[config.mk]
export PLATFORM = ihp-sg13g2
export DESIGN_NAME = dma_desc_fetcher
export DESIGN_NICKNAME = d
export VERILOG_FILES = /design/src/rtl/dma_desc_fetcher.sv
export SDC_FILE = /design/constraint.sdc
export NUM_CORES = 1
export LEC_CHECK = 0
export BUFFER_PORTS_ARGS = -buffer_cell sg13g2_buf_2
export CORE_ASPECT_RATIO = 0.6
export CORE_MARGIN = 22
export CORE_UTILIZATION = 57
export CTS_CLUSTER_DIAMETER = 120
export DETAILED_ROUTE_END_ITERATION = 10
export HOLD_SLACK_MARGIN = 0.05
export MAX_ROUTING_LAYER = Metal4
export PLACE_DENSITY = 0.88
export RECOVER_POWER = 25
export SLEW_MARGIN = 15
export SYNTH_ARGS = -nofsm -noshare
export SYNTH_HDL_FRONTEND = slang
export SYNTH_SLANG_ARGS = --single-unit
[constraint.sdc]
create_clock -name clk -period 3.7 [get_ports clk]
set_clock_uncertainty 0.2 [all_clocks]
set_input_delay 0.74 -clock clk [delete_from_list [all_inputs] [get_ports clk]]
set_output_delay 0.74 -clock clk [all_outputs]
set_load 0.01 [all_outputs]
[src/rtl/dma_desc_fetcher.sv]
// dma_desc_fetcher
//   Walks a linked list of 128-bit descriptors in memory, starting at a
//   software-supplied head pointer. Each descriptor is pushed to the DMA
//   descriptor FIFO as {src, dst, len, last}.
//
// Parameters
//   ADDR_WIDTH  byte-address width of descriptor pointers
//   MAX_CHAIN   maximum descriptors per chain (loop guard)
//   DESC_ALIGN  required byte alignment of head/next pointers (power of two)
//
// Ports
//   clk, rst                  clock, synchronous active-high reset
//   start_i, head_addr_i      one-cycle start pulse and first descriptor address
//   mem_req_o, mem_addr_o     descriptor read request / address (held until gnt)
//   mem_gnt_i                 request accepted
//   mem_rvalid_i, mem_rdata_i read data: [31:0] src, [63:32] dst,
//                             [95:64] len, [127:96] next
//   fifo_write_o, fifo_data_o push strobe / {src, dst, len, last}, last at bit 0
//   fifo_full_i               FIFO full, stalls the push
//   busy_o                    chain in progress
//   done_o                    pulse with the push of the last descriptor
//   error_o, err_addr_o       sticky error and offending descriptor address
//
// Optional feature (macro DMA_DESC_FETCH_ABORT_EN)
//   Adds input abort_i. Abort in any active state returns to IDLE without
//   pushing and flags error_o with err_addr_o = current descriptor address.
//   An already granted read is drained (rvalid awaited and discarded) first.
module dma_desc_fetcher #(
  parameter int unsigned ADDR_WIDTH = 32,
  parameter int unsigned MAX_CHAIN  = 256,
  parameter int unsigned DESC_ALIGN = 16
) (
  input  logic                  clk,
  input  logic                  rst,
  input  logic                  start_i,
  input  logic [ADDR_WIDTH-1:0] head_addr_i,
`ifdef DMA_DESC_FETCH_ABORT_EN
  input  logic                  abort_i,
`endif
  output logic                  mem_req_o,
  output logic [ADDR_WIDTH-1:0] mem_addr_o,
  input  logic                  mem_gnt_i,
  input  logic                  mem_rvalid_i,
  input  logic [127:0]          mem_rdata_i,
  output logic                  fifo_write_o,
  output logic [96:0]           fifo_data_o,
  input  logic                  fifo_full_i,
  output logic                  busy_o,
  output logic                  done_o,
  output logic                  error_o,
  output logic [ADDR_WIDTH-1:0] err_addr_o
);

  localparam int unsigned CW = (MAX_CHAIN > 1) ? $clog2(MAX_CHAIN) : 1;

  typedef enum logic [2:0] {
    S_IDLE, S_REQ, S_WAIT, S_CHECK, S_PUSH, S_ERR
  } state_t;

  state_t                r_state, w_next;
  logic [ADDR_WIDTH-1:0] r_cur_addr;
  logic [ADDR_WIDTH-1:0] r_err_addr;
  logic [CW-1:0]         r_count;
  logic [127:0]          r_desc;
  logic                  r_error;

  logic [31:0]           w_src, w_dst, w_len, w_nxt;
  logic                  w_last;
  logic                  w_head_bad, w_next_bad, w_limit;
  logic                  w_accept, w_capture, w_advance, w_set_err;
  logic [ADDR_WIDTH-1:0] w_err_addr;

`ifdef DMA_DESC_FETCH_ABORT_EN
  logic                  r_abort_pend;
  logic                  w_pend_set;
`endif

  assign w_src  = r_desc[31:0];
  assign w_dst  = r_desc[63:32];
  assign w_len  = r_desc[95:64];
  assign w_nxt  = r_desc[127:96];
  assign w_last = (w_nxt == '0);

  assign w_head_bad = (head_addr_i & ADDR_WIDTH'(DESC_ALIGN - 1)) != '0;
  assign w_next_bad = !w_last && ((w_nxt & 32'(DESC_ALIGN - 1)) != '0);
  // Loop guard: the last permitted descriptor must terminate the chain.
  assign w_limit    = !w_last && (r_count == CW'(MAX_CHAIN - 1));

  always_comb begin
    w_next       = r_state;
    mem_req_o    = 1'b0;
    fifo_write_o = 1'b0;
    done_o       = 1'b0;
    w_accept     = 1'b0;
    w_capture    = 1'b0;
    w_advance    = 1'b0;
    w_set_err    = 1'b0;
    w_err_addr   = r_cur_addr;
`ifdef DMA_DESC_FETCH_ABORT_EN
    w_pend_set   = 1'b0;
`endif
    case (r_state)
      S_IDLE: begin
        if (start_i) begin
          if (w_head_bad) begin
            w_next     = S_ERR;
            w_set_err  = 1'b1;
            w_err_addr = head_addr_i;
          end else begin
            w_next   = S_REQ;
            w_accept = 1'b1;
          end
        end
      end
      S_REQ: begin
        mem_req_o = 1'b1;
        if (mem_gnt_i) w_next = S_WAIT;
      end
      S_WAIT: begin
        if (mem_rvalid_i) begin
          w_capture = 1'b1;
          w_next    = S_CHECK;
        end
      end
      S_CHECK: begin
        if ((w_len == '0) || w_next_bad || w_limit) begin
          w_next    = S_ERR;
          w_set_err = 1'b1;
        end else begin
          w_next = S_PUSH;
        end
      end
      S_PUSH: begin
        if (!fifo_full_i) begin
          fifo_write_o = 1'b1;
          if (w_last) begin
            done_o = 1'b1;
            w_next = S_IDLE;
          end else begin
            w_advance = 1'b1;
            w_next    = S_REQ;
          end
        end
      end
      S_ERR:   w_next = S_IDLE;
      default: w_next = S_IDLE;
    endcase
`ifdef DMA_DESC_FETCH_ABORT_EN
    // Abort overrides the normal flow. A read that is granted (or already
    // outstanding) must still see its rvalid, so the FSM parks in WAIT and
    // drops the returning data.
    if (r_state == S_WAIT && r_abort_pend) begin
      w_capture = 1'b0;
      w_next    = mem_rvalid_i ? S_IDLE : S_WAIT;
    end else if (abort_i && r_state != S_IDLE && r_state != S_ERR) begin
      fifo_write_o = 1'b0;
      done_o       = 1'b0;
      w_advance    = 1'b0;
      w_capture    = 1'b0;
      w_set_err    = 1'b1;
      w_err_addr   = r_cur_addr;
      if ((r_state == S_REQ && mem_gnt_i) || (r_state == S_WAIT && !mem_rvalid_i)) begin
        w_next     = S_WAIT;
        w_pend_set = 1'b1;
      end else begin
        w_next = S_IDLE;
      end
    end
`endif
  end

  always_ff @(posedge clk) begin
    if (rst) begin
      r_state    <= S_IDLE;
      r_cur_addr <= '0;
      r_err_addr <= '0;
      r_count    <= '0;
      r_desc     <= '0;
      r_error    <= 1'b0;
    end else begin
      r_state <= w_next;
      if (w_accept) begin
        r_cur_addr <= head_addr_i;
        r_count    <= '0;
        r_error    <= 1'b0;
        r_err_addr <= '0;
      end
      if (w_capture) r_desc <= mem_rdata_i;
      if (w_advance) begin
        r_cur_addr <= ADDR_WIDTH'(w_nxt);
        r_count    <= r_count + 1'b1;
      end
      if (w_set_err) begin
        r_error    <= 1'b1;
        r_err_addr <= w_err_addr;
      end
    end
  end

`ifdef DMA_DESC_FETCH_ABORT_EN
  always_ff @(posedge clk) begin
    if (rst)                  r_abort_pend <= 1'b0;
    else if (w_pend_set)      r_abort_pend <= 1'b1;
    else if (w_next != S_WAIT) r_abort_pend <= 1'b0;
  end
`endif

  assign mem_addr_o  = mem_req_o ? r_cur_addr : '0;
  assign fifo_data_o = (r_state == S_PUSH) ? {w_src, w_dst, w_len, w_last} : '0;
  assign busy_o      = (r_state != S_IDLE);
  assign error_o     = r_error;
  assign err_addr_o  = r_err_addr;

endmodule

==> key figures, run 1 <==
Die
  – Tap Count: 0
  – Die Footprint: between 0.05 and 0.06 mm²
  – Core ar.: approximately 0.033 mm²
  – Starting Density: 0.5746
  – Die Height: 184.9 µm
  – Row count: 37
  – Die Wd: about 280 µm
  – # IOs: ~330

Critical path
  – Worst path required time: ~2800 ps
  – R2R Path Start: r_desc[120]
  – CP startpoint kind: register
  – Worst Setup Path Type: register to output port
  – Reg2reg end: err_addr_o[20]
  – Worst setup EP type: output port
  – Maximum fanout along the worst path: 8
  – Setup crit start: r_state[2]
  – Cells on worst reg2reg path: 8
  – Crit path DAT: between 1500 and 2000 ps
  – FF-to-FF setup slack: approximately 1300 ps

Place
  – Port buffer count: ~330
  – DP Wirelength: 38550 µm
  – Final Wtd Congestion: 0.7045

Yosys
  – Post-synthesis sequential area ratio: 0.5298
  – Commonest cells post-synth: nand2_1, dfrbpq_1, and2_1, a21oi_1, nor2_1
  – Leading area contributor after synthesis: dfrbpq_1
  – Top cells by area, synth: dfrbpq_1, nand2_1, and2_1, a21oi_1, mux2_1
  – Yosys top cell area share: 0.5298
  – Post-synth top flop: dfrbpq_1
  – Top-count cell post-synth: nand2_1
  – Synth cell types: 32
  – YS warnings: 1
  – Mapped Avg Cell Area: ~16 µm²
  – Yosys reg bits: approximately 200
  – Cells after Synth: ~1.2k
  – Area of the mapped netlist: roughly 0.019 mm²

STA
  – Period utilisation layout: 0.7726
  – RSZ-0062 raised after global routing: no
  – Final setup violation count: 0
  – Final Hold Fails: 0
  – Worst-margin pin slew: 785.1 ps
  – Min Tclk post-route: between 2000 and 3000 ps
  – Slew Limit Fails: 0
  – Max Fclk: about 350 MHz
  – Slew margin rel.: 0.6869
  – Max-fanout violation count: 0
  – Final setup TNS: 0 ps

Routing
  – Vias: 9571
  – Wirelength, routed: 47060 µm
  – Final antenna-violating net count: 0
  – DRC: 0
  – Drt wl/cell: 26.95 µm
  – First-pass iteration count of the detailed router: 5
  – DR vias/cell: between 5 and 6
  – DR iter-0 viols: ~530

Power
  – Power Dens Cells: 237.6 mW/mm²
  – Combinational Power Share: 0.133
  – Reg power frac: 0.554
  – Static leakage: ~660 nW
  – Worst IR drop on VDD: approximately 7.9 mV
  – Clock Power Share: 0.313
  – Switching part of the total power: 0.1980
  – Internal power: 4.680 mW
  – Total power: 5.836 mW
  – Psw: between 1 and 1.5 mW

Layout
  – Share of layout cells above drive strength 1: 0.1930
  – # diodes: 0
  – Multi-input gate area: 0.007826 mm²
  – P&R area growth vs syn: 30.19%
  – Fill cells: between 1.5k and 2k
  – Layout Nets: around 1.9k
  – Sequential cell area: roughly 0.010 mm²

CTS
  – Post-CTS setup buffer count: 0
  – Post-CTS resize count: 0
  – Clock sinks: about 200
  – Clock insertion delay at the later pin of the skew report: around 300 ps
  – CTS H-tree lvls: 2
  – Clock Tree Buf Depth: 3
  – Number of CTS-inserted buffers: 31
  – CTS Hold Bufs: 0
  – Root Buffer: buf_8
  – Clock Pin Slew Worst Setup and Hold Paths: about 30 ps
  – CTS tree: done

Min path
  – Worst Hold End: err_addr_o[1]
  – Min-delay src: err_addr_o[1]
  – Hold Path Depth: 2
  – Hold Path Class: register to register

GRT
  – First-pass GRT wire length: 71130 µm
  – Largest net degree at the start of global routing: 9
  – Overall Global Routing Usage: 0.1627
  – Vias in the first global route: ~10k
  – Initial antenna violation count: 0
  – Total gr overflow: 0

Status
  – Status: complete, no violations

Run
  – Max_cap viols: 0
[routing by layer]
| layer | up-vias | track usage | wire length, µm |
|---|---|---|---|
| Metal5 | - | - | 0 |
| Metal4 | 0 | 0.002818 | 1524 |
| Metal3 | 251 | 0.1712 | 19010 |
| Metal2 | 4383 | 0.3117 | 26530 |
| Metal1 | 4937 | - | - |
[kinds of logic after synthesis]
kind of cell           after synthesis  synth area share
multiplexers                        56           0.05386
other                                1         0.0003847
XOR/XNOR                             1         0.0007695
AND/OR/NAND/NOR                    586            0.2566
flip-flops                         204            0.5298
AO/OA/AOI/OAI                      201            0.1040
buffers and inverters              101           0.05463
[critical path: stages (launching register included)]
cell	delay, ps
dfrbpq_1	190
buf_1	150
nor3_1	650
buf_1	270
buf_1	170
and2_1	120
buf_2	80
[stage by stage]
step	utilization	hold WS [ps]	cells	setup slack (ps)	cell area [µm²]
6_report	0.7481	84.73	1746	841.3	24560
5_1_grt	0.7481	96.94	1746	671.5	24560
3_5_place_dp	0.7078	75.02	1712	959.1	23240
2_1_floorplan	-	76.62	1353	1776	20340
4_1_cts	0.7505	83.51	1746	816.4	24640
3_3_place_gp	0.7078	74.49	1712	1123	23240
[power by group through the flow]
stage	clock network, mW	registers [mW]	logic, mW
6_report	1.82	3.23	0.779
5_1_grt	1.92	3.24	0.861
4_1_cts	1.84	3.23	0.780
3_5_place_dp	0	3.26	0.774
3_3_place_gp	0	3.25	0.749
2_1_floorplan	0	3.24	0.570
[final cells by class]
| cell class | count | area share |
|---|---|---|
| clock buffer | 33 | 0.05652 |
| multi-input combinational | 844 | 0.3186 |
| clock inverter | 1 | 0.0004433 |
| timing repair buffer | 454 | 0.1559 |
| inverter | 6 | 0.001330 |
| sequential | 204 | 0.4069 |
| tie | 204 | 0.06028 |
[how the worst max path moves through the flow]
stage                           endpoint  slack [ps]  cells past startpoint
after detailed placement  r_cur_addr[18]         960                      8
final                     mem_addr_o[18]         840                      6
after global placement    r_cur_addr[22]        1120                      8
after global routing      mem_addr_o[23]         670                      6
after CTS                 mem_addr_o[18]         820                      6
after floorplan           r_cur_addr[10]        1780                      7
[registers in the layout (all words and copies together), names as in the netlist]
name        flops
r_desc        128
error_o         1
err_addr_o     32
r_cur_addr     32
r_count         8
r_state         3
[layout by cell type (no fill, tap or decap), types with 3 or more instances in the layout]
cell,instances
buf_8,5
o21ai_1,17
nor2_1,68
a21oi_1,146
or2_1,3
nand4_1,7
and2_1,162
buf_16,28
buf_2,294
nand3_1,9
a21o_1,30
nand2_1,271
a221oi_1,3
nor4_1,11
nor3_1,36
buf_1,160
nor4_2,6
tiehi,204
inv_1,6
nor2b_1,4
dfrbpq_1,204
mux2_1,56
or3_1,4
a22oi_1,4
No activity file was read; power rests on OpenSTA's default activity.
==> run 2: changes to the inputs <==
--- a/config.mk
+++ b/config.mk
@@ -5,15 +5,16 @@
 export SDC_FILE = /design/constraint.sdc
 export NUM_CORES = 1
 export LEC_CHECK = 0
+export ABC_AREA = 1
 export BUFFER_PORTS_ARGS = -buffer_cell sg13g2_buf_2
 export CORE_ASPECT_RATIO = 0.6
 export CORE_MARGIN = 22
-export CORE_UTILIZATION = 57
+export CORE_UTILIZATION = 48
 export CTS_CLUSTER_DIAMETER = 120
 export DETAILED_ROUTE_END_ITERATION = 10
 export HOLD_SLACK_MARGIN = 0.05
 export MAX_ROUTING_LAYER = Metal4
-export PLACE_DENSITY = 0.88
+export PLACE_DENSITY = 0.79
 export RECOVER_POWER = 25
 export SLEW_MARGIN = 15
 export SYNTH_ARGS = -nofsm -noshare
==> constraint.sdc (replaced) <==
create_clock -name clk -period 2.4 [get_ports clk]
set_clock_uncertainty 0.2 [all_clocks]
set_input_delay 0.48 -clock clk [delete_from_list [all_inputs] [get_ports clk]]
set_output_delay 0.48 -clock clk [all_outputs]
set_load 0.01 [all_outputs]
==> run 2 against run 1 <==
  * Sequential share of layout area barely moved
  * Final cell count rose by 2.7%
  * Via count rose by 0.59%
  * Largest cell class unchanged
==> key figures, run 2 <==
Die
  – Tap Count: 0
  – # IOs: between 300 and 400
  – Row count: 40
  – Die Footprint: 0.05821 mm²
  – Starting Density: 0.4826
  – Core ar.: between 0.03 and 0.04 mm²
  – Die Wd: roughly 300 µm
  – Die Height: 195.9 µm

Yosys
  – Post-synthesis sequential area ratio: 0.5415
  – YS warnings: 1
  – Synth cell types: 27
  – Multiplexer share of the synthesized area: 0.02753
  – Largest family of logic cells by synthesized area: compound AO/OA/AOI/OAI gates
  – Cells after Synth: approximately 1.2k
  – Yosys top cell area share: 0.5415
  – Yosys reg bits: ~200
  – Area of the mapped netlist: 0.01846 mm²
  – Leading area contributor after synthesis: dfrbpq_1
  – Mapped Avg Cell Area: ~16 µm²
  – Top-count cell post-synth: dfrbpq_1
  – Commonest cells post-synth: dfrbpq_1, a21oi_1, inv_1, o21ai_1, nor2_1
  – Post-synth top flop: dfrbpq_1
  – XOR/XNOR share of the synthesized area: 0.001573
  – Top cells by area, synth: dfrbpq_1, a21oi_1, o21ai_1, nor2_1, inv_1
  – Compound-cell area share of the yosys netlist: 0.1981
  – Post-synthesis simple-gate area fraction: 0.1429

Critical path
  – Levels on crit path: 7
  – Slowest stage cell, crit path: nor3_1
  – R2R Path Start: r_desc[96]
  – Setup crit start: r_state[0]
  – Crit path DAT: roughly 1600 ps
  – Buf/Inv on CP: 5
  – Max incr delay on CP: about 220 ps
  – Maximum fanout along the worst path: 8
  – Worst setup EP type: output port
  – Cells on worst reg2reg path: 12
  – Reg2reg end: r_cur_addr[20]
  – Critical path capture point: fifo_data_o[75]
  – CP startpoint kind: register
  – CP most frequent cell: buf_1
  – FF-to-FF setup slack: around 370 ps
  – Worst Setup Path Type: register to output port
  – CP delay by family, top: buffers and inverters
  – Worst-path cell chain: nor3_1, inv_2, buf_1, buf_1, buf_1, nor2_1, buf_2
  – Worst path required time: around 1700 ps

Run
  – Max_cap viols: 0

STA
  – Final setup violation count: 0
  – Final setup TNS: 0 ps
  – Max Fclk: around 450 MHz
  – Worst-margin pin slew: around 320 ps
  – Slew Limit Fails: 0
  – Final Hold Fails: 0
  – Slew margin rel.: 0.8729
  – Min Tclk post-route: roughly 2200 ps
  – Period utilisation layout: 0.9351
  – RSZ-0062 raised after global routing: no
  – Max-fanout violation count: 0

CTS
  – Post-CTS resize count: 0
  – Clock sinks: just over 200
  – Clock Pin Slew Worst Setup and Hold Paths: 30 ps
  – Clock Tree Buf Depth: 3
  – Clock insertion delay at the later pin of the skew report: slightly below 300 ps
  – CTS Hold Bufs: 0
  – Number of CTS-inserted buffers: 31
  – Post-CTS setup buffer count: 0
  – CTS H-tree lvls: 2
  – Root Buffer: buf_8
  – CTS tree: done

Power
  – Switching part of the total power: 0.2313
  – Power Dens Cells: 401.8 mW/mm²
  – Reg power frac: 0.529
  – Internal power: approximately 7.6 mW
  – Combinational Power Share: 0.184
  – Worst IR drop on VDD: 11.33 mV
  – Total power: between 9 and 10 mW
  – Static leakage: 994.7 nW
  – Psw: roughly 2.3 mW
  – Clock Power Share: 0.287

Routing
  – Vias: 9627
  – DR vias/cell: between 5 and 6
  – WL Metal4: ~1300 µm
  – Drt wl/cell: around 26 µm
  – DR iter-0 viols: about 500
  – Wirelength, routed: 47150 µm
  – Final antenna-violating net count: 0
  – DRC: 0
  – Metal3 WL post-DR: 20760 µm
  – WL Metal2: between 20000 and 30000 µm
  – First-pass iteration count of the detailed router: 4

GRT
  – First-pass GRT wire length: just over 70000 µm
  – Largest net degree at the start of global routing: 9
  – Overall Global Routing Usage: 0.1433
  – Initial antenna violation count: 0
  – Total gr overflow: 0
  – Vias in the first global route: roughly 9.9k

Layout
  – # diodes: 0
  – Fill cells: between 1.5k and 2k
  – Biggest register: r_desc
  – Max reg flops: around 130
  – P&R area growth vs syn: 32.94%
  – Commonest non-fill, non-tap cells in the layout: buf_2, dfrbpq_1, tiehi
  – Most common cell after layout, fill and taps aside: buf_2
  – Share of layout cells above drive strength 1: 0.2280
  – Final instance area: between 0.02 and 0.025 mm²
  – Layout Nets: 1959

Place
  – DP Wirelength: approximately 39000 µm
  – Final Wtd Congestion: approximately 0.73
  – Post-DP Area: 0.02325 mm²
  – Port buffer count: between 300 and 400

Min path
  – Hold Path Class: register to register
  – Hold Path Depth: 2

Status
  – Status: complete, no violations
[run 2: cell types whose count changed after synthesis, moves of 30 or more]
cell,before,now
nor3_1,35,5
nor2b_1,4,34
nand3_1,9,42
inv_1,6,147
and2_1,162,1
nand2_1,271,62
o21ai_1,17,140
a21o_1,30,0
a22oi_1,4,38
nor2_1,68,132
nand2_2,0,35
[run 2: layer usage]
metal   GRT usage  share of wire  vias up
Metal1          -              -     5052
Metal2     0.2586           0.53     4396
Metal3     0.1646           0.44      179
Metal4  0.0005934          0.028        0
Metal5          -              0        -
[run 2: area by class of cell]
type | instances | area [µm²] | share of cell area
flip-flops and latches | 204 | 9994 | 0.4073
repair buffers | 477 | 4024 | 0.1640
clock buffers | 33 | 1388 | 0.05657
inverters | 148 | 807.4 | 0.03290
multi-input cells | 727 | 6833 | 0.2785
tie cells | 204 | 1481 | 0.06034
clock inverters | 1 | 10.89 | 0.0004437
[run 2: tightest hold or removal path, cell delays in order (launching register included)]
cell	delay [ps]
dfrbpq_1	170
inv_1	40
a21oi_1	50
[run 2: worst min-delay path by stage]
stage | from | to
global placement | r_desc[55] | r_desc[55]
CTS | r_desc[59] | r_desc[59]
global route | r_desc[60] | r_desc[60]
detailed placement | r_desc[59] | r_desc[59]
finish | r_desc[8] | r_desc[8]
floorplan | r_desc[0] | r_desc[0]
[run 2: power by group through the flow]
| stage | Sequential [mW] | Clock [mW] | Combinational, mW |
|---|---|---|---|
| 3_3_place_gp | 5.25 | 0 | 1.77 |
| 3_5_place_dp | 5.26 | 0 | 1.82 |
| 4_1_cts | 5.22 | 2.86 | 1.83 |
| 6_report | 5.21 | 2.83 | 1.81 |
| 2_1_floorplan | 5.23 | 0 | 1.21 |
| 5_1_grt | 5.24 | 2.99 | 2.02 |
[run 2: cell families (layout without fill, tap and decap cells)]
logic type / after synthesis / in the layout
and+or+nand+nor: 320 / 320
xor gates and xnor gates: 2 / 2
AOI/OAI and AO/OA: 377 / 377
buffers and inverters: 242 / 659
other: 1 / 204
muxes: 28 / 28
DFF: 204 / 204
[run 2: metrics by stage]
| stage | util | setup slack (ps) | hold slack [ps] | cells |
|---|---|---|---|---|
| 2_1_floorplan | - | 825.9 | 69.35 | 1377 |
| 3_3_place_gp | 0.6075 | 407.4 | 78.97 | 1758 |
| 3_5_place_dp | 0.6079 | 361.8 | 82.36 | 1760 |
| 4_1_cts | 0.6445 | 139.1 | 90.76 | 1794 |
| 5_1_grt | 0.6416 | 23.15 | 103.9 | 1794 |
| 6_report | 0.6416 | 155.7 | 89.71 | 1794 |
